--- src/rtl/key_pkg.sv ---
// Shared constants, repeat-FSM encoding and counter sizing helper for the key front end.
package key_pkg;

    localparam int unsigned DB_CYCLES_DEF     = 200000;
    localparam int unsigned HOLD_CYCLES_DEF   = 5000000;
    localparam int unsigned REPEAT_CYCLES_DEF = 2000000;

    typedef enum logic [1:0] {
        IDLE   = 2'd0,
        HELD   = 2'd1,
        REPEAT = 2'd2
    } rpt_state_e;

    // Never returns 0 so a terminal count of 1 still gets a real register bit.
    function automatic int unsigned cnt_w(input int unsigned n);
        return (n > 1) ? $clog2(n) : 1;
    endfunction

endpackage

--- src/rtl/key_debounce_ch.sv ---
// One key channel: 2-FF synchronizer, debounce counter, debounced state and press pulse.
module key_debounce_ch
    import key_pkg::*;
#(
    parameter int unsigned DB_CYCLES = DB_CYCLES_DEF
) (
    input  logic clk,
    input  logic rst_n,
    input  logic raw,
    output logic level,
    output logic press,
    output logic rise,
    output logic fall
);

    localparam int unsigned CW = cnt_w(DB_CYCLES);
    localparam logic [CW-1:0] CNT_LAST = CW'(DB_CYCLES - 1);

    logic          s1;
    logic          s2;
    logic          st;
    logic [CW-1:0] cnt;
    logic          flip;

    // rise/fall are the combinational strobes of the edge on which st is about to change.
    assign flip  = (s2 != st) && (cnt == CNT_LAST);
    assign rise  = flip && s2;
    assign fall  = flip && !s2;
    assign level = st;

    always_ff @(posedge clk or negedge rst_n) begin
        if (!rst_n) begin
            s1    <= 1'b0;
            s2    <= 1'b0;
            st    <= 1'b0;
            cnt   <= '0;
            press <= 1'b0;
        end else begin
            s1    <= raw;
            s2    <= s1;
            press <= rise;
            if (s2 == st) begin
                cnt <= '0;
            end else if (flip) begin
                st  <= s2;
                cnt <= '0;
            end else begin
                cnt <= cnt + 1'b1;
            end
        end
    end

endmodule

--- src/rtl/key_input.sv ---
// Debounced mode/add key front end; add auto-repeats while held, mode pulses once per press.
module key_input
    import key_pkg::*;
#(
    parameter int unsigned DB_CYCLES     = DB_CYCLES_DEF,
    parameter int unsigned HOLD_CYCLES   = HOLD_CYCLES_DEF,
    parameter int unsigned REPEAT_CYCLES = REPEAT_CYCLES_DEF
) (
    input  logic clk,
    input  logic rst_n,
    input  logic key_mode_raw,
    input  logic key_add_raw,
    output logic key_mode,
    output logic key_add,
    output logic key_mode_level,
    output logic key_add_level
);

    localparam int unsigned HMAX = (HOLD_CYCLES > REPEAT_CYCLES) ? HOLD_CYCLES : REPEAT_CYCLES;
    localparam int unsigned HW   = cnt_w(HMAX);
    localparam logic [HW-1:0] HOLD_LAST = HW'(HOLD_CYCLES - 1);
    localparam logic [HW-1:0] RPT_LAST  = HW'(REPEAT_CYCLES - 1);

    logic mode_press;
    logic mode_rise_unused;
    logic mode_fall_unused;
    logic add_press;
    logic add_rise;
    logic add_fall;

    rpt_state_e    state;
    rpt_state_e    state_next;
    logic [HW-1:0] hcnt;
    logic [HW-1:0] hcnt_next;
    logic          rpt_pulse;
    logic          rpt_pulse_next;

    key_debounce_ch #(.DB_CYCLES(DB_CYCLES)) u_mode (
        .clk   (clk),
        .rst_n (rst_n),
        .raw   (key_mode_raw),
        .level (key_mode_level),
        .press (mode_press),
        .rise  (mode_rise_unused),
        .fall  (mode_fall_unused)
    );

    key_debounce_ch #(.DB_CYCLES(DB_CYCLES)) u_add (
        .clk   (clk),
        .rst_n (rst_n),
        .raw   (key_add_raw),
        .level (key_add_level),
        .press (add_press),
        .rise  (add_rise),
        .fall  (add_fall)
    );

    assign key_mode = mode_press;
    assign key_add  = add_press | rpt_pulse;

    always_ff @(posedge clk or negedge rst_n) begin
        if (!rst_n) begin
            state     <= IDLE;
            hcnt      <= '0;
            rpt_pulse <= 1'b0;
        end else begin
            state     <= state_next;
            hcnt      <= hcnt_next;
            rpt_pulse <= rpt_pulse_next;
        end
    end

    // The fall strobe is checked first so a release cancels a repeat due on the same edge.
    always_comb begin
        state_next     = state;
        hcnt_next      = hcnt;
        rpt_pulse_next = 1'b0;
        case (state)
            IDLE: begin
                hcnt_next = '0;
                if (add_rise) state_next = HELD;
            end
            HELD: begin
                if (add_fall) begin
                    state_next = IDLE;
                    hcnt_next  = '0;
                end else if (hcnt == HOLD_LAST) begin
                    rpt_pulse_next = 1'b1;
                    hcnt_next      = '0;
                    state_next     = REPEAT;
                end else begin
                    hcnt_next = hcnt + 1'b1;
                end
            end
            REPEAT: begin
                if (add_fall) begin
                    state_next = IDLE;
                    hcnt_next  = '0;
                end else if (hcnt == RPT_LAST) begin
                    rpt_pulse_next = 1'b1;
                    hcnt_next      = '0;
                end else begin
                    hcnt_next = hcnt + 1'b1;
                end
            end
            default: begin
                state_next = IDLE;
                hcnt_next  = '0;
            end
        endcase
    end

endmodule

--- config.mk ---
export PLATFORM = asap7
export DESIGN_NAME = key_input
export DESIGN_NICKNAME = d
export VERILOG_FILES = /design/src/rtl/key_pkg.sv /design/src/rtl/key_debounce_ch.sv /design/src/rtl/key_input.sv
export SDC_FILE = /design/constraint.sdc
export NUM_CORES = 1
export LEC_CHECK = 0
export ABC_AREA = 1
export BUFFER_PORTS_ARGS = -buffer_cell BUFx2_ASAP7_75t_R
export CAP_MARGIN = 20
export CORE_MARGIN = 1
export CORE_UTILIZATION = 35
export CORNER = BC
export CTS_CLUSTER_DIAMETER = 25
export CTS_CLUSTER_SIZE = 30
export DETAILED_ROUTE_END_ITERATION = 10
export PLACE_DENSITY_LB_ADDON = 0.05
export SETUP_SLACK_MARGIN = 2.0
export SLEW_MARGIN = 20
export SYNTH_ARGS = -nofsm -noshare
export SYNTH_HDL_FRONTEND = slang
export SYNTH_SLANG_ARGS = --single-unit
--- constraint.sdc ---
# times in ps, capacitances in fF
create_clock -name clk -period 220 [get_ports clk]
set_input_delay 22 -clock clk [delete_from_list [all_inputs] [get_ports clk]]
set_output_delay 22 -clock clk [all_outputs]
set_load 0.5 [all_outputs]
--- asap7_excerpts/config.mk ---
# From asap7/config.mk (excerpt)
# The design's config.mk overrides what is set with ?=.
export DONT_USE_CELLS          = *x1p*_ASAP7* *xp*_ASAP7*
export DONT_USE_CELLS          += SDF* ICG*
export IO_PLACER_H             ?= M4
export IO_PLACER_V             ?= M5
export MIN_ROUTING_LAYER       ?= M2
export MIN_CLK_ROUTING_LAYER   ?= M4
export MAX_ROUTING_LAYER       ?= M7
--- asap7_excerpts/tech.lef ---
# From asap7/lef/asap7_tech_1x_201209.lef (excerpt)
LAYER M2
  TYPE ROUTING ;
  DIRECTION HORIZONTAL ;
  WIDTH 0.018 ;
  PITCH 0.045 0.036 ;
END M2
LAYER M3
  TYPE ROUTING ;
  DIRECTION VERTICAL ;
  PITCH 0.036 ;
  WIDTH 0.018 ;
END M3
LAYER M4
  TYPE ROUTING ;
  DIRECTION HORIZONTAL ;
  PITCH 0.048 ;
  WIDTH 0.024 ;
END M4
LAYER M5
  TYPE ROUTING ;
  DIRECTION VERTICAL ;
  PITCH 0.048 ;
  WIDTH 0.024 ;
END M5
LAYER M6
  TYPE ROUTING ;
  DIRECTION HORIZONTAL ;
  PITCH 0.064 ;
  WIDTH 0.032 ;
END M6
LAYER M7
  TYPE ROUTING ;
  DIRECTION VERTICAL ;
  PITCH 0.064 ;
  WIDTH 0.032 ;
  TYPE ROUTING ;
  DIRECTION VERTICAL ;
END M7
# From asap7/lef/asap7sc7p5t_28_R_1x_220121a.lef (excerpt)
SITE asap7sc7p5t
  CLASS CORE ;
  SIZE 0.054 BY 0.270 ;
END asap7sc7p5t
--- asap7_excerpts/setRC.tcl ---
# From asap7/setRC.tcl (excerpt)
# kohm/um and fF/um, for estimates until the routed wires are extracted.
set_layer_rc -layer M2 -resistance 4.62311E-02 -capacitance 1.84542E-01
set_layer_rc -layer M3 -resistance 3.63251E-02 -capacitance 1.53955E-01
set_layer_rc -layer M4 -resistance 2.03083E-02 -capacitance 1.89434E-01
set_layer_rc -layer M5 -resistance 1.93005E-02 -capacitance 1.71593E-01
set_layer_rc -layer M6 -resistance 1.18619E-02 -capacitance 1.76146E-01
set_layer_rc -layer M7 -resistance 1.25311E-02 -capacitance 1.47030E-01
set_wire_rc -signal -resistance 3.23151E-02 -capacitance 1.73323E-01
set_wire_rc -clock -resistance 5.13971E-02 -capacitance 1.44549E-01
--- asap7_excerpts/cells.lib ---
/* An excerpt, not the whole library; the values are those that the flow read. It holds, for a
   selection of cell families, the type with the most instances after synthesis of the first run.
   Some cells of the worst setup path after synthesis of the first run are included. Delay tables
   are given for some arcs of that path, cut to the rows and columns near its slews and loads. The
   other tables are samples, cut to their first index points. All files have the units and
   conditions of the first. Other cells, attributes and tables are omitted. */
/* asap7/lib/NLDM/asap7sc7p5t_INVBUF_RVT_FF_nldm_220122.lib.gz */
library (asap7sc7p5t_INVBUF_RVT_FF_nldm_211120) {
  delay_model : table_lookup;
  capacitive_load_unit (1,ff);
  leakage_power_unit : "1pW";
  time_unit : "1ps";
  voltage_unit : "1V";
  nom_temperature : 0;
  nom_voltage : 0.77;
  operating_conditions (PVT_0P77V_0C) {
    process : 1;
    temperature : 0;
    voltage : 0.77;
  }
  lu_table_template (delay_template_7x7_x1) {
    variable_1 : input_net_transition;
    variable_2 : total_output_net_capacitance;
  }
  cell (BUFx12f_ASAP7_75t_R) {
    area : 0.26244;
    pin (Y) {
      direction : output;
      function : "A";
      timing () {
        related_pin : "A";
        timing_sense : positive_unate;
        timing_type : combinational;
        cell_fall (delay_template_7x7_x1) {
          index_1 ("20, 40");
          index_2 ("11.52, 23.04, 46.08");
          values ( \
            "18.6264, 21.5805, 26.7748", \
            "23.0763, 26.1282, 31.413" \
          );
        }
      }
    }
    pin (A) {
      direction : input;
      capacitance : 2.60175;
      rise_capacitance : 2.60175;
      fall_capacitance : 2.59691;
    }
  }
  cell (INVx1_ASAP7_75t_R) {
    area : 0.04374;
    leakage_power () {
      value : 32.6162;
    }
    pin (Y) {
      direction : output;
      function : "!A";
    }
    pin (A) {
      direction : input;
      capacitance : 0.683716;
      rise_capacitance : 0.683678;
      fall_capacitance : 0.683716;
    }
  }
}
/* asap7/lib/NLDM/asap7sc7p5t_OA_RVT_FF_nldm_211120.lib.gz */
library (asap7sc7p5t_OA_RVT_FF_nldm_211120) {
  lu_table_template (delay_template_7x7_x1) {
    variable_1 : input_net_transition;
    variable_2 : total_output_net_capacitance;
  }
  cell (OAI21x1_ASAP7_75t_R) {
    area : 0.11664;
    pin (Y) {
      direction : output;
      function : "(!A1 * !A2) + (!B)";
      timing () {
        related_pin : "A2";
        timing_sense : negative_unate;
        timing_type : combinational;
        cell_fall (delay_template_7x7_x1) {
          index_1 ("20, 40");
          index_2 ("5.76, 11.52");
          values ( \
            "19.3591, 30.8321", \
            "22.8269, 34.9538" \
          );
        }
      }
    }
    pin (A1) {
      direction : input;
      capacitance : 1.23921;
      rise_capacitance : 1.23921;
      fall_capacitance : 1.22492;
    }
    pin (A2) {
      direction : input;
      capacitance : 1.07892;
      rise_capacitance : 1.07761;
      fall_capacitance : 1.07892;
    }
    pin (B) {
      direction : input;
      capacitance : 1.37889;
      rise_capacitance : 1.37827;
      fall_capacitance : 1.37889;
    }
  }
}
/* asap7/lib/NLDM/asap7sc7p5t_SIMPLE_RVT_FF_nldm_211120.lib.gz */
library (asap7sc7p5t_SIMPLE_RVT_FF_nldm_250407) {
  lu_table_template (delay_template_7x7) {
    variable_1 : input_net_transition;
    variable_2 : total_output_net_capacitance;
  }
  cell (AND3x1_ASAP7_75t_R) {
    area : 0.08748;
    cell_leakage_power : 64.4823;
    leakage_power () {
      value : 64.4823;
    }
    pin (Y) {
      direction : output;
      function : "(A * B * C)";
    }
    pin (A) {
      direction : input;
      capacitance : 0.653322;
      rise_capacitance : 0.652422;
      fall_capacitance : 0.653322;
    }
    pin (B) {
      direction : input;
      capacitance : 0.612447;
      rise_capacitance : 0.612447;
      fall_capacitance : 0.601276;
    }
    pin (C) {
      direction : input;
      capacitance : 0.645417;
      rise_capacitance : 0.645417;
      fall_capacitance : 0.633478;
    }
  }
  cell (NAND2x1_ASAP7_75t_R) {
    area : 0.08748;
    cell_leakage_power : 73.0228;
    leakage_power () {
      value : 73.0228;
    }
    pin (Y) {
      direction : output;
      function : "(!A) + (!B)";
    }
    pin (A) {
      direction : input;
      capacitance : 1.07898;
      rise_capacitance : 1.07898;
      fall_capacitance : 1.04531;
    }
    pin (B) {
      direction : input;
      capacitance : 1.08055;
      rise_capacitance : 1.07894;
      fall_capacitance : 1.08055;
    }
  }
  cell (NAND3x2_ASAP7_75t_R) {
    area : 0.2916;
    pin (Y) {
      direction : output;
      function : "(!A) + (!B) + (!C)";
      timing () {
        related_pin : "A";
        timing_sense : negative_unate;
        timing_type : combinational;
        cell_rise (delay_template_7x7) {
          index_1 ("10, 20, 40");
          index_2 ("2.88, 5.76");
          values ( \
            "11.1313, 15.2641", \
            "14.1875, 18.5609", \
            "18.5901, 24.2868" \
          );
        }
      }
    }
    pin (A) {
      direction : input;
      capacitance : 2.8911;
      rise_capacitance : 2.88096;
      fall_capacitance : 2.8911;
    }
    pin (B) {
      direction : input;
      capacitance : 2.82094;
      rise_capacitance : 2.82094;
      fall_capacitance : 2.73117;
    }
    pin (C) {
      direction : input;
      capacitance : 2.6173;
      rise_capacitance : 2.6173;
      fall_capacitance : 2.52003;
    }
  }
  cell (NOR2x1_ASAP7_75t_R) {
    area : 0.08748;
    cell_leakage_power : 45.8729;
    leakage_power () {
      value : 45.8729;
    }
    pin (Y) {
      direction : output;
      function : "(!A * !B)";
    }
    pin (A) {
      direction : input;
      capacitance : 1.08944;
      rise_capacitance : 1.05275;
      fall_capacitance : 1.08944;
    }
    pin (B) {
      direction : input;
      capacitance : 1.10419;
      rise_capacitance : 1.10419;
      fall_capacitance : 1.10223;
    }
  }
  cell (NOR2x2_ASAP7_75t_R) {
    area : 0.1458;
    pin (Y) {
      direction : output;
      function : "(!A * !B)";
      timing () {
        related_pin : "B";
        timing_sense : negative_unate;
        timing_type : combinational;
        cell_rise (delay_template_7x7) {
          index_1 ("5, 10, 20, 40, 80");
          index_2 ("1.44, 2.88, 5.76");
          values ( \
            "6.09016, 8.06951, 11.8775", \
            "7.48035, 9.57951, 13.4041", \
            "9.25752, 12.0381, 16.54", \
            "11.6423, 15.2468, 21.14", \
            "14.76, 19.5049, 27.2185" \
          );
        }
      }
    }
    pin (A) {
      direction : input;
      capacitance : 2.10831;
      rise_capacitance : 2.03878;
      fall_capacitance : 2.10831;
    }
    pin (B) {
      direction : input;
      capacitance : 2.22658;
      rise_capacitance : 2.22658;
      fall_capacitance : 2.22236;
    }
  }
  cell (XNOR2x2_ASAP7_75t_R) {
    area : 0.16038;
    pin (Y) {
      direction : output;
      function : "(A * B) + (!A * !B)";
      timing () {
        related_pin : "B";
        timing_sense : non_unate;
        timing_type : combinational;
        cell_rise (delay_template_7x7) {
          index_1 ("20, 40, 80");
          index_2 ("5.76, 11.52, 23.04");
          values ( \
            "30.717, 38.4573, 53.7024", \
            "34.3231, 42.0639, 57.2969", \
            "39.5367, 47.2814, 62.5536" \
          );
        }
      }
    }
    pin (A) {
      direction : input;
      capacitance : 1.08224;
      rise_capacitance : 1.07583;
      fall_capacitance : 1.08224;
    }
    pin (B) {
      direction : input;
      capacitance : 1.01434;
      rise_capacitance : 1.01434;
      fall_capacitance : 0.918217;
    }
  }
}
/* asap7/lib/NLDM/asap7sc7p5t_SEQ_RVT_FF_nldm_220123.lib */
library (asap7sc7p5t_SEQ_RVT_FF_nldm_220123) {
  lu_table_template (delay_template_7x7) {
    variable_1 : input_net_transition;
    variable_2 : total_output_net_capacitance;
  }
  power_lut_template (passive_power_template_7x1) {
    variable_1 : input_transition_time;
  }
  cell (DFFASRHQNx1_ASAP7_75t_R) {
    area : 0.37908;
    leakage_power () {
      value : 190.671;
    }
    pin (QN) {
      direction : output;
      function : "IQN";
      timing () {
        related_pin : "CLK";
        timing_sense : non_unate;
        timing_type : rising_edge;
        cell_rise (delay_template_7x7) {
          index_1 ("5, 10");
          index_2 ("1.44, 2.88, 5.76");
          values ( \
            "40.4758, 46.3054, 55.9834", \
            "42.001, 47.8334, 57.5094" \
          );
        }
      }
    }
    pin (CLK) {
      direction : input;
      capacitance : 0.503152;
      rise_capacitance : 0.503152;
      fall_capacitance : 0.502958;
      internal_power () {
        when : "(!D * !RESETN * !SETN * !QN)";
        rise_power (passive_power_template_7x1) {
          index_1 ("5, 10");
          values ( \
            "0.3345, 0.32966" \
          );
        }
      }
    }
    pin (D) {
      direction : input;
      capacitance : 0.623429;
      rise_capacitance : 0.623429;
      fall_capacitance : 0.620511;
    }
    pin (RESETN) {
      direction : input;
      capacitance : 0.802909;
      rise_capacitance : 0.802909;
      fall_capacitance : 0.800303;
    }
    pin (SETN) {
      direction : input;
      capacitance : 1.16446;
      rise_capacitance : 1.16211;
      fall_capacitance : 1.16446;
    }
    ff (IQN,IQNN) {
      clear : "!SETN";
      clocked_on : "CLK";
      next_state : "!D";
      preset : "!RESETN";
    }
  }
}
Word level (Yosys, flattened, before mapping) --
Index checks and enable logic that the tools add are counted. Widths: inputs -> output; s select.
Storage, ports and cells: flip-flop bits (word level) 70, input bits 4, logic and storage cells 61
Cells by class: add/subtract/negate cells 3, equal/unequal tests 13, muxes and demuxes 19, bitwise logic cells 3, reduce and logical (&&, ||, !) cells 10
Operator list (number):
- $mux 23 | 4
- $mux 18 | 4
- $pmux 23 s2 | 1
- $add 18x1->18 const B | 2
- $eq 18x18->1 const B | 2
- $add 23x1->23 const B | 1
- $eq 23x21->1 const B | 1
- $eq 23x23->1 const B | 1
- $mux 2 | 4
- $pmux 2 s3 | 1
- $logic_and 1x1->1 | 5
- $mux 1 | 4
- $reduce_and 2->1 | 2
- $ne 3x3->1 const B | 1
- $reduce_and 3->1 | 1
- $eq 1x1->1 | 2
- $eq 2x1->1 const B | 1
- $eq 2x2->1 const B | 1
- $logic_not 2->1 | 1
- $ne 1x1->1 | 2
- $ne 2x1->1 const B | 1
- $ne 2x2->1 const B | 1
- $not 1->1 | 2
- $pmux 1 s2 | 1
- 2 further kinds | 2

Longest topological paths before layout --
Gate-level depths: netlist of the first run.
word-level depth 5, mapped depth 10, depth with buffers taken out 10

Hierarchy --
A second synthesis of the first run with hierarchy kept.
Second synthesis, totals: cell total of the unflattened synthesis 486, area, all modules 67.185 um^2
Modules (own cells, without submodules):
- key_debounce_ch | instances 2, cells an instance 148, area an instance 19.902 um^2, sequential area each 8.340 um^2
- key_input | instances 1, cells an instance 190, area an instance 27.381 um^2, sequential area each 9.856 um^2

Worst setup path before layout of the first run --
No wires, ideal clock.
kind flip-flop to flip-flop, from reg u_add.s2, to reg hcnt[10], setup time 14.8 ps, arrival 195.7 ps, setup slack 9.5 ps, stages on the path, launching flop included 9, path buffers 1, clock period less this slack 210.5 ps, cells stage by stage DFFASRHQNx1 > XNOR2x2 > NOR2x2 > NAND3x2 > OAI21x1 > NOR2x2 > NOR2x2 > BUFx12f > NOR2x2
On the way: cells in the longest elaborated chain, start to end 5, elaborated cells between the ends (all ways) 7, those cells by class eq/ne: 1; mux: 3; reduce/logical: 3
Ends and longest elaborated chain:
- start, declared | RTL line key_debounce_ch.sv:20 | logic s2;
- start signal, assigned | RTL line key_debounce_ch.sv:34 | s2 <= 1'b0;
- start signal, assigned | RTL line key_debounce_ch.sv:40 | s2 <= s1;
- $ne 1x1->1 | RTL line key_debounce_ch.sv:26 | assign flip = (s2 != st) && (cnt == CNT_LAST);
- $logic_and 1x1->1 | RTL line key_debounce_ch.sv:26
- $logic_and 1x1->1 * | RTL line key_debounce_ch.sv:28 | assign fall = flip && !s2;
- $mux 23 (on tied branches) | RTL line key_input.sv:96, key_input.sv:84
- $pmux 23 s2 * | RTL line key_input.sv:78 | case (state)
- net hcnt_next[10] | RTL line key_input.sv:34 | logic [HW-1:0] hcnt_next;
- end signal, assigned | RTL line key_input.sv:68 | hcnt <= hcnt_next;
- end, declared | RTL line key_input.sv:33 | logic [HW-1:0] hcnt;
Mark *: on every way through the listed nets, which the timed path passes. The rest lies on a longest branch. A chain may end at the register's enable or synchronous reset.

Worst setup path after layout of the first run --
from reg hcnt[0], to reg hcnt[14]
On the way: cells in the longest elaborated chain, start to end 4, elaborated cells between the ends (all ways) 8, those cells by class add/sub: 1; eq/ne: 2; mux: 5
Ends and longest elaborated chain (RTL line):
- $add 23x1->23 (tied with other cells) | key_input.sv:92, key_input.sv:103
- $mux 23 (on tied branches) | key_input.sv:99, key_input.sv:87
- $mux 23 (on tied branches) | key_input.sv:96, key_input.sv:84
- $pmux 23 s2 * | key_input.sv:78
- net hcnt_next[14] | key_input.sv:34
Marked as above.

Use of the excerpt's cells after synthesis of the first run --
Instances and area:
- DFFASRHQNx1 | number 70, total area 26.536 um^2
- INVx1 | number 62, total area 2.712 um^2
- NOR2x1 | number 55, total area 4.811 um^2
- NAND2x1 | number 48, total area 4.199 um^2
- NOR2x2 | number 29, total area 4.228 um^2
- AND3x1 | number 24, total area 2.100 um^2
- OAI21x1 | number 11, total area 1.283 um^2
- XNOR2x2 | number 6, total area 0.962 um^2
- BUFx12f | number 2, total area 0.525 um^2
- NAND3x2 | number 1, total area 0.292 um^2
- types not in the excerpt (19) | number 101, total area 11.460 um^2
- all cells | number 409, total area 59.107 um^2

Slew, load and delay along the worst setup path after synthesis of the first run --
No wires, ideal clock.
Launch: kind flip-flop to flip-flop, launch clock arrival 0.0 ps
Arc by arc:
- DFFASRHQNx1 | arc CLK -> QN, transitions rise -> rise, input slew 0.0 ps, fanout 4, load 3.83 fF, arc delay 48.0 ps, output arrival 48.0 ps
- XNOR2x2 | arc B -> Y, transitions rise -> rise, input slew 32.8 ps, fanout 7, load 7.13 fF, arc delay 34.9 ps, output arrival 82.8 ps
- NOR2x2 | arc A -> Y, transitions rise -> fall, input slew 25.6 ps, fanout 2, load 3.54 fF, arc delay 15.0 ps, output arrival 97.9 ps
- NAND3x2 | arc A -> Y, transitions fall -> rise, input slew 17.1 ps, fanout 5, load 4.99 fF, arc delay 16.4 ps, output arrival 114.3 ps
- OAI21x1 | arc A2 -> Y, transitions rise -> fall, input slew 26.5 ps, fanout 4, load 5.87 fF, arc delay 20.7 ps, output arrival 135.1 ps
- NOR2x2 | arc B -> Y, transitions fall -> rise, input slew 32.1 ps, fanout 1, load 2.04 fF, arc delay 12.1 ps, output arrival 147.1 ps
- NOR2x2 | arc A -> Y, transitions rise -> fall, input slew 15.6 ps, fanout 5, load 8.50 fF, arc delay 18.7 ps, output arrival 165.9 ps
- BUFx12f | arc A -> Y, transitions fall -> fall, input slew 26.5 ps, fanout 10, load 22.22 fF, arc delay 22.8 ps, output arrival 188.7 ps
- NOR2x2 | arc B -> Y, transitions fall -> rise, input slew 15.1 ps, fanout 1, load 0.62 fF, arc delay 7.0 ps, output arrival 195.7 ps
At the end point: arrival 195.7 ps, data required time 205.2 ps, setup slack 9.5 ps

==> flow_summary_export.csv, run 1 <==
group,metric,value,unit
die,core,164,µm²
synthesis,synth_async_sr_flop_share,100,%
timing,fmax,4720,MHz
status,status,"completed",
synthesis,synthCells,409,
die,rows,47,
clock_tree,clock-sinks,70,
place,dp_hpwl,691,µm
power_and_ir_drop,design_power_total,664,µW
timing,period_needed,212,ps
timing,worst_pin_slew,80.2,ps
grt,overflow,0,
timing,fin_skew,3.61,ps
die,die-height,15.0,µm
clock_tree,path_clk_slew,19,ps
timing,whs,2.48,ps
die,dieWidth,15.0,µm
synthesis,synthTopCellsByCount,"DFFASRHQNx1, INVx1, NOR2x1, NAND2x1, NOR2x2",
grt,track_usage,5.45,%
timing,relSlewSlack,74.9,%
finish,fillers,869,
synthesis,ys_ff_latch,70,
finish,area_growth,16.8,%
synthesis,synth_most_common_cell,"DFFASRHQNx1",
timing,rsz0062_at_grt,"no",
setup_path,critPathLaunchType,"flip-flop",
die,ios,8,
min_path,hp-class,"in -> async",
finish,finalNetCount,520,
synthesis,netlist_area,59.1,µm²
synthesis,yosys_warnings,1,
clock_tree,htree_levels,3,
timing,drv_slew,0,
timing,finalHoldViolCount,0,
power_and_ir_drop,peakVddDrop,5.21,mV
setup_path,critPathRequiredTime,254,ps
timing,final-setup-viol-count,0,
grt,grt_max_degree,29,
drt,routed_wl,932,µm
drt,drt-initial-drc-count,52,
drt,post-route-drc-count,0,
drt,firstDrtPassIters,3,
power_and_ir_drop,leakage,0.0314,µW
power_and_ir_drop,power-per-cell-area,9620,nW/µm²
place,place_inst,590,
clock_tree,clk_latency,48,ps
run,cap_viol_max_count,0,
setup_path,crit_path_end_kind,"flip-flop",
drt,vias_per_cell,5.62,
setup_path,worstSetupPathType,"reg -> reg",
clock_tree,root_buffer,"BUFx4",
setup_path,critPathArrivalTime,246,ps
place,dpl_cell_area,66.2,µm²
drt,ant_nets,0,
timing,fin_crit_sh,96.3,%
synthesis,avgSynthCellArea,0.145,µm²
die,die_area,225,µm²
setup_path,crit_path_max_fanout,8,
grt,grt_pass1_vias,3265,
synthesis,yosys.cell_types.count,29,
place,gp_congestion,0.513,
place,place.port_buffers,7,
finish,antenna_cells,0,
die,start_util,35.9,%
synthesis,synth_ff_type,"DFFASRHQNx1",
setup_path,worstReg2RegStart,"hcnt[0]",
synthesis,yosys.area.top_type,"DFFASRHQNx1",
clock_tree,clockBufferDepth,2,
finish,stdcell_area,69.0,µm²
drt,routedWlPerCell,1.52,µm
synthesis,ys_seq_area_share,44.9,%
clock_tree,cts_tree,"done",
setup_path,crit_path_start,"hcnt[0]",
timing,fin_tns_setup,0,ps
drt,vias,3454,
finish,instances_no_fill,615,
clock_tree,cts_made_buffers,9,
synthesis,synth_top_area_share,44.9,%
synthesis,synth_area_leaders,"DFFASRHQNx1, NOR2x1, NOR2x2, NAND2x1, INVx1",
finish,drive_gt1_share,26.1,%
grt,grt_pass1_wl,1560,µm
==> worst max-delay path, cell delays in order, from the launching register on <==
cell         delay, ps
DFFASRHQNx1         54
NOR2x2              17
NAND2x2             19
INVx2                9
NAND2x2             17
NOR3x2              20
NOR2x2              13
NOR2x2              12
BUFx6f              19
NOR2x2               9
==> routing by layer <==
metal | track usage, % | wire length, µm | vias up
M1 | - | - | 1402
M7 | 0 | 0 | -
M2 | 12.2 | 404 | 1978
M5 | 1.45 | 17 | 0
M4 | 2.08 | 33 | 15
M6 | 0 | 0 | 0
M3 | 10.8 | 477 | 59
==> what timing repair did <==
action | CTS | global route
endpoints found under the hold margin | 24 | 0
resized for setup | 0 | 3
hold buffers | 8 | 0
setup endpoints to repair | 0 | 21
setup buffers | 0 | 1
==> per-stage QoR <==
stage,util (%),setup slack (ps)
floorplan,-,9.45
global placement,40.2,10.3
detailed placement,40.2,10.5
CTS,41.7,6.56
global route,42.0,2.19
finish,42.0,8.23
==> cells by family after synthesis <==
group                     synth area share [%]
other                                   0.0740
xor gates and xnor gates                  4.88
and+or+nand+nor                           36.1
AOI/OAI and AO/OA                         7.50
DFF                                       44.9
buffers and inverters                     6.54
==> power by group <==
| part | switching [µW] | internal, µW |
|---|---|---|
| combinational | 33.6 | 12.2 |
| clock | 196 | 146 |
| sequential | 3.76 | 273 |
| total | 233 | 431 |
==> registers in the layout (all words and copies together) (netlist names), 2 cells and up <==
signal      flops
u_add.cnt      18
hcnt           23
state           2
u_mode.cnt     18
==> cells in the final DEF (no fill, tap or decap), types with 6 or more instances in the layout <==
cell type / n
XOR2x2: 12
BUFx2: 15
BUFx3: 16
AO21x1: 14
BUFx4: 9
AOI21x1: 10
XNOR2x2: 6
NOR2x2: 30
OA21x2: 6
NAND3x1: 7
DFFASRHQNx1: 70
OAI21x1: 11
NAND2x1: 48
AND2x2: 19
AND3x1: 24
INVx1: 62
NOR2x1: 54
TIEHIx1: 70
==> final timing paths <==
path / end / slack, ps / cells after the start
setup reg to reg: hcnt[14] / 8 / 9
setup / recovery: hcnt[14] / 8 / 9
max in group asynchronous: u_add.cnt[12] / 185 / 3
min in group clk: u_add.s1 / 6 / 4
hold / removal: u_add.cnt[10] / 2 / 3
hold reg to reg: u_add.s2 / 29 / 1
==> layout make-up <==
| type | count | area (µm²) | share of cell area [%] |
|---|---|---|---|
| sequential | 70 | 26.5 | 38.4 |
| clock buffer | 10 | 1.15 | 1.67 |
| timing repair buffer | 34 | 2.93 | 4.24 |
| clock inverter | 6 | 0.729 | 1.06 |
| multi-input combinational | 266 | 29.0 | 42.0 |
| inverter | 65 | 2.90 | 4.20 |
| tie | 70 | 3.06 | 4.44 |
| tap | 94 | 2.74 | 3.97 |
No activity file was read; power rests on OpenSTA's default activity.
==> run 2, diff against run 1 <==
CELL_PAD_IN_SITES_DETAIL_PLACEMENT = 1   (was unset)
CELL_PAD_IN_SITES_GLOBAL_PLACEMENT = 1   (was unset)
==> flow_summary_export.csv, run 2 (synthesis results as in run 1) <==
group,metric,value,unit
drt,routedWlPerCell,1.55,µm
run,cap_viol_max_count,0,
timing,fin_tns_setup,0,ps
setup_path,critical-path-max-stage-delay,54,ps
setup_path,critPathLaunchType,"flip-flop",
finish,final_cell_mix,"DFFASRHQNx1, TIEHIx1, INVx1, NOR2x1, NAND2x1",
finish,instances_no_fill,622,
die,dieWidth,15.0,µm
drt,ant_nets,0,
timing,finalHoldViolCount,3,
timing,worst_pin_slew,108,ps
clock_tree,cts_tree,"done",
timing,fin_crit_sh,95.9,%
clock_tree,path_clk_slew,17,ps
finish,largestRegisters,"hcnt x23, u_add.cnt x18, u_mode.cnt x18",
power_and_ir_drop,peakVddDrop,2.53,mV
clock_tree,clk_latency,47,ps
die,die-height,15.0,µm
finish,area_growth,17.7,%
setup_path,path_delay_family,"simple AND/OR/NAND/NOR gates",
clock_tree,clockBufferDepth,2,
timing,fmax,4740,MHz
grt,grt_max_degree,31,
finish,drive_gt1_share,26.7,%
clock_tree,root_buffer,"BUFx4",
finish,regMostFlops,"hcnt",
grt,grt_pass1_vias,3459,
setup_path,crit_path_max_fanout,9,
finish,finalNetCount,528,
setup_path,crit_path_frequent_cell,"NOR2x2",
power_and_ir_drop,power-per-cell-area,9710,nW/µm²
grt,overflow,0,
drt,drt-initial-drc-count,57,
drt,vias,3499,
setup_path,slowest_stage,"DFFASRHQNx1",
timing,fin_skew,3.00,ps
timing,final-setup-viol-count,0,
place,gp_congestion,0.529,
clock_tree,clock-sinks,70,
setup_path,crit_path_end_kind,"flip-flop",
timing,drv_slew,0,
drt,routed_wl,967,µm
setup_path,worst-path-buf-inv,2,
place,dp_hpwl,722,µm
finish,antenna_cells,0,
timing,whs,-0.538,ps
place,place_inst,591,
place,place.port_buffers,7,
status,violations,"hold timing",
setup_path,crit_chain,"NOR2x2 -> NAND2x2 -> INVx2 -> NAND2x2 -> NOR3x1 -> NOR2x2 -> NOR2x2 -> BUFx6f -> NOR2x1",
die,rows,47,
status,status,"complete, but fails checks",
power_and_ir_drop,leakage,0.0330,µW
grt,grt_pass1_wl,1660,µm
timing,period_needed,211,ps
clock_tree,htree_levels,3,
finish,largest_reg_flops,23,
die,start_util,35.9,%
drt,firstDrtPassIters,4,
setup_path,worstSetupPathType,"reg -> reg",
die,ios,8,
clock_tree,cts_made_buffers,9,
setup_path,critPathRequiredTime,253,ps
die,die_area,225,µm²
timing,relSlewSlack,66.3,%
die,core,164,µm²
grt,track_usage,5.69,%
drt,post-route-drc-count,0,
setup_path,critPathArrivalTime,244,ps
min_path,hp-class,"in -> async",
timing,rsz0062_at_grt,"yes",
drt,vias_per_cell,5.63,
==> run 2: cell types whose count changed in the layout (fill, tap and decap cells not counted), sizes merged <==
cell	previous run	this run
BUF	44	55
CKINVDC	1	0
INV	70	67
==> run 2: power breakdown <==
group	switching, µW	internal (µW)	total, µW	leakage, µW
sequential	3.92	274	278	0.00708
clock	174	176	350	0.00136
combinational	34.2	13.7	47.9	0.0245
==> run 2: metal layers <==
metal / up-vias / GRT usage, % / wire length, µm
M3: 54 / 11.1 / 475
M2: 2009 / 13.4 / 438
M7: - / 0 / 0
M4: 17 / 1.28 / 29
M6: 0 / 0 / 0
M1: 1419 / - / -
M5: 0 / 2.09 / 24
==> run 2: layout make-up <==
cell class / count / area [µm²]
tie: 70 / 3.06
inverter: 65 / 2.90
multi-input combinational: 266 / 28.8
fill: 1020 / 94.9
clock inverter: 2 / 0.175
clock buffer: 13 / 1.53
sequential: 70 / 26.5
tap: 94 / 2.74
timing repair buffer: 42 / 3.82
==> run 2: metrics by stage <==
stage               worst slack [ps]  power, µW  hold slack [ps]  utilization (%)  instance area, µm²
floorplan                       9.45        313             5.10                -                62.1
finish                          9.07        676           -0.538             42.3                69.6
global route                   0.736        701            0.461             42.3                69.6
detailed placement              7.73        330             23.2             40.3                66.3
CTS                             4.53        684             1.66             41.6                68.5
global placement                9.10        329             23.2             40.3                66.3
==> run 2: final timing paths <==
| check | depth (start not counted) | slack [ps] | end | start |
|---|---|---|---|---|
| max | 9 | 9 | hcnt[22] | hcnt[0] |
| min | 2 | -0.5 | u_add.cnt[11] | rst_n |
| max reg2reg | 9 | 9 | hcnt[22] | hcnt[0] |
| min reg2reg | 1 | 32 | u_mode.s2 | u_mode.s1 |
| max in group asynchronous | 3 | 148 | u_add.cnt[15] | rst_n |
| min in group clk | 4 | 7 | u_add.s1 | key_add_raw |
==> run 2: what timing repair did <==
action | CTS | global route
gates resized for setup | 0 | 6
setup buffers | 0 | 9
hold endpoints to repair | 30 | 0
hold buffers | 7 | 0
endpoints found under the setup margin | 0 | 19
==> run 3, diff against run 2 <==
CTS_BUF_LIST = BUFx16f_ASAP7_75t_R   (was unset)
clock period = 260 ps   (was 220 ps; I/O delays follow)
==> flow_summary_export.csv, run 3 (synthesis results as in run 1) <==
group,metric,value,unit
timing,whs,8.52,ps
setup_path,critPathLaunchType,"flip-flop",
grt,grt_pass1_vias,3322,
die,die_area,225,µm²
timing,drv_slew,0,
timing,finalHoldViolCount,0,
finish,finalNetCount,504,
place,dpl_cell_area,65.1,µm²
clock_tree,root_buffer,"BUFx16f",
clock_tree,path_clk_slew,9,ps
drt,ant_nets,0,
timing,fin_skew,4.37,ps
setup_path,crit_path_end_kind,"flip-flop",
timing,fmax,4180,MHz
place,place_inst,579,
drt,post-route-drc-count,0,
timing,rsz0062_at_grt,"no",
clock_tree,htree_levels,3,
grt,grt_pass1_wl,1600,µm
setup_path,crit_chain,"XNOR2x2 -> NOR2x2 -> NAND3x2 -> OAI21x1 -> NOR2x2 -> NOR2x2 -> BUFx3 -> NOR2x1",
timing,final-setup-viol-count,0,
finish,stdcell_area,68.7,µm²
clock_tree,cts_tree,"done",
place,gp_congestion,0.527,
grt,grt_max_degree,39,
timing,period_needed,239,ps
drt,firstDrtPassIters,3,
drt,routed_wl,942,µm
min_path,hp-class,"in -> async",
setup_path,worstSetupPathType,"reg -> reg",
die,core,164,µm²
place,place.port_buffers,7,
power_and_ir_drop,power-per-cell-area,11400,nW/µm²
clock_tree,clk_latency,39,ps
timing,fin_crit_sh,92.0,%
setup_path,worst-path-buf-inv,1,
finish,antenna_cells,0,
setup_path,path_delay_family,"simple AND/OR/NAND/NOR gates",
drt,vias_per_cell,5.64,
timing,worst_pin_slew,131,ps
finish,largest_reg_flops,23,
setup_path,reg2regPathDepth,8,
grt,track_usage,5.59,%
setup_path,crit_path_frequent_cell,"NOR2x2",
place,dp_hpwl,708,µm
setup_path,slowest_stage,"DFFASRHQNx1",
clock_tree,cts_setup_buffers,0,
die,start_util,35.9,%
status,status,"completed",
timing,relSlewSlack,59.1,%
setup_path,critical-path-max-stage-delay,51,ps
timing,fin_tns_setup,0,ps
setup_path,path_depth,8,
power_and_ir_drop,peakVddDrop,5.65,mV
clock_tree,cts_made_buffers,9,
finish,largestRegisters,"hcnt x23, u_add.cnt x18, u_mode.cnt x18",
grt,overflow,0,
clock_tree,clock-sinks,70,
finish,regMostFlops,"hcnt",
run,cap_viol_max_count,0,
power_and_ir_drop,leakage,0.0312,µW
drt,drt-initial-drc-count,54,
finish,drive_gt1_share,22.6,%
drt,vias,3379,
setup_path,critPathArrivalTime,262,ps
setup_path,crit_path_max_fanout,7,
finish,final_cell_mix,"DFFASRHQNx1, TIEHIx1, INVx1, NOR2x1, NAND2x1",
setup_path,critPathRequiredTime,283,ps
clock_tree,clockBufferDepth,2,
die,dieWidth,15.0,µm
die,die-height,15.0,µm
drt,routedWlPerCell,1.57,µm
die,rows,47,
finish,area_growth,16.2,%
finish,instances_no_fill,599,
die,ios,8,
-- run 3: cell types whose count changed in the layout (fill, tap and decap cells not counted), sizes merged --
cell	before	now
INV	67	72
BUF	55	27
-- run 3: per-stage QoR --
stage | util [%] | total power, µW | setup WS [ps]
2_1_floorplan | - | 265 | 49.5
3_3_place_gp | 39.6 | 277 | 25.9
3_5_place_dp | 39.6 | 277 | 21.9
4_1_cts | 41.8 | 790 | 19.8
5_1_grt | 41.8 | 807 | 10.2
6_report | 41.8 | 781 | 20.9
-- run 3: cell type report --
| class | instances | area [µm²] |
|---|---|---|
| multi-input cells | 266 | 28.7 |
| clock buffers | 9 | 2.89 |
| tie cells | 70 | 3.06 |
| clock inverters | 7 | 0.408 |
| repair buffers | 18 | 1.47 |
| flip-flops and latches | 70 | 26.5 |
| fillers | 1006 | 95.8 |
| well taps | 94 | 2.74 |
| inverters | 65 | 2.90 |
-- run 3: power breakdown --
| part | switching [µW] | total, µW | internal, µW |
|---|---|---|---|
| logic | 27.8 | 36.1 | 8.32 |
| clock network | 185 | 507 | 322 |
| registers | 3.64 | 238 | 235 |
-- run 3: final timing paths --
path | startpoint | end | slack [ps]
max | u_add.s2 | hcnt[22] | 21
min | rst_n | u_add.cnt[15] | 9
max reg2reg | u_add.s2 | hcnt[22] | 21
min reg2reg | u_mode.s1 | u_mode.s2 | 32
max in group asynchronous | rst_n | hcnt[17] | 174
min in group clk | key_add_raw | u_add.s1 | 11
-- run 3: repair_timing --
action | 4_1_cts | 5_1_grt
hold buffers | 4 | 0
hold endpoints to repair | 2 | 0
resized for setup | 0 | 0
-- run 3: metal layers --
metal  global-route usage, %  wire [µm]  up-vias
M1                         -          -     1372
M7                         0          0        -
M6                         0          0        0
M4                      1.45         28       14
M2                      12.9        423     1937
M5                      2.11         23        0
M3                      10.9        466       56
-- run 3: worst reg2reg max path, delay by kind of cell, from the launching register on --
| kind | cells | stage delay, ps |
|---|---|---|
| AO/OA/AOI/OAI | 1 | 23 |
| XOR/XNOR | 1 | 36 |
| flip-flops | 1 | 51 |
| buffers and inverters | 1 | 33 |
| AND/OR/NAND/NOR | 5 | 82 |
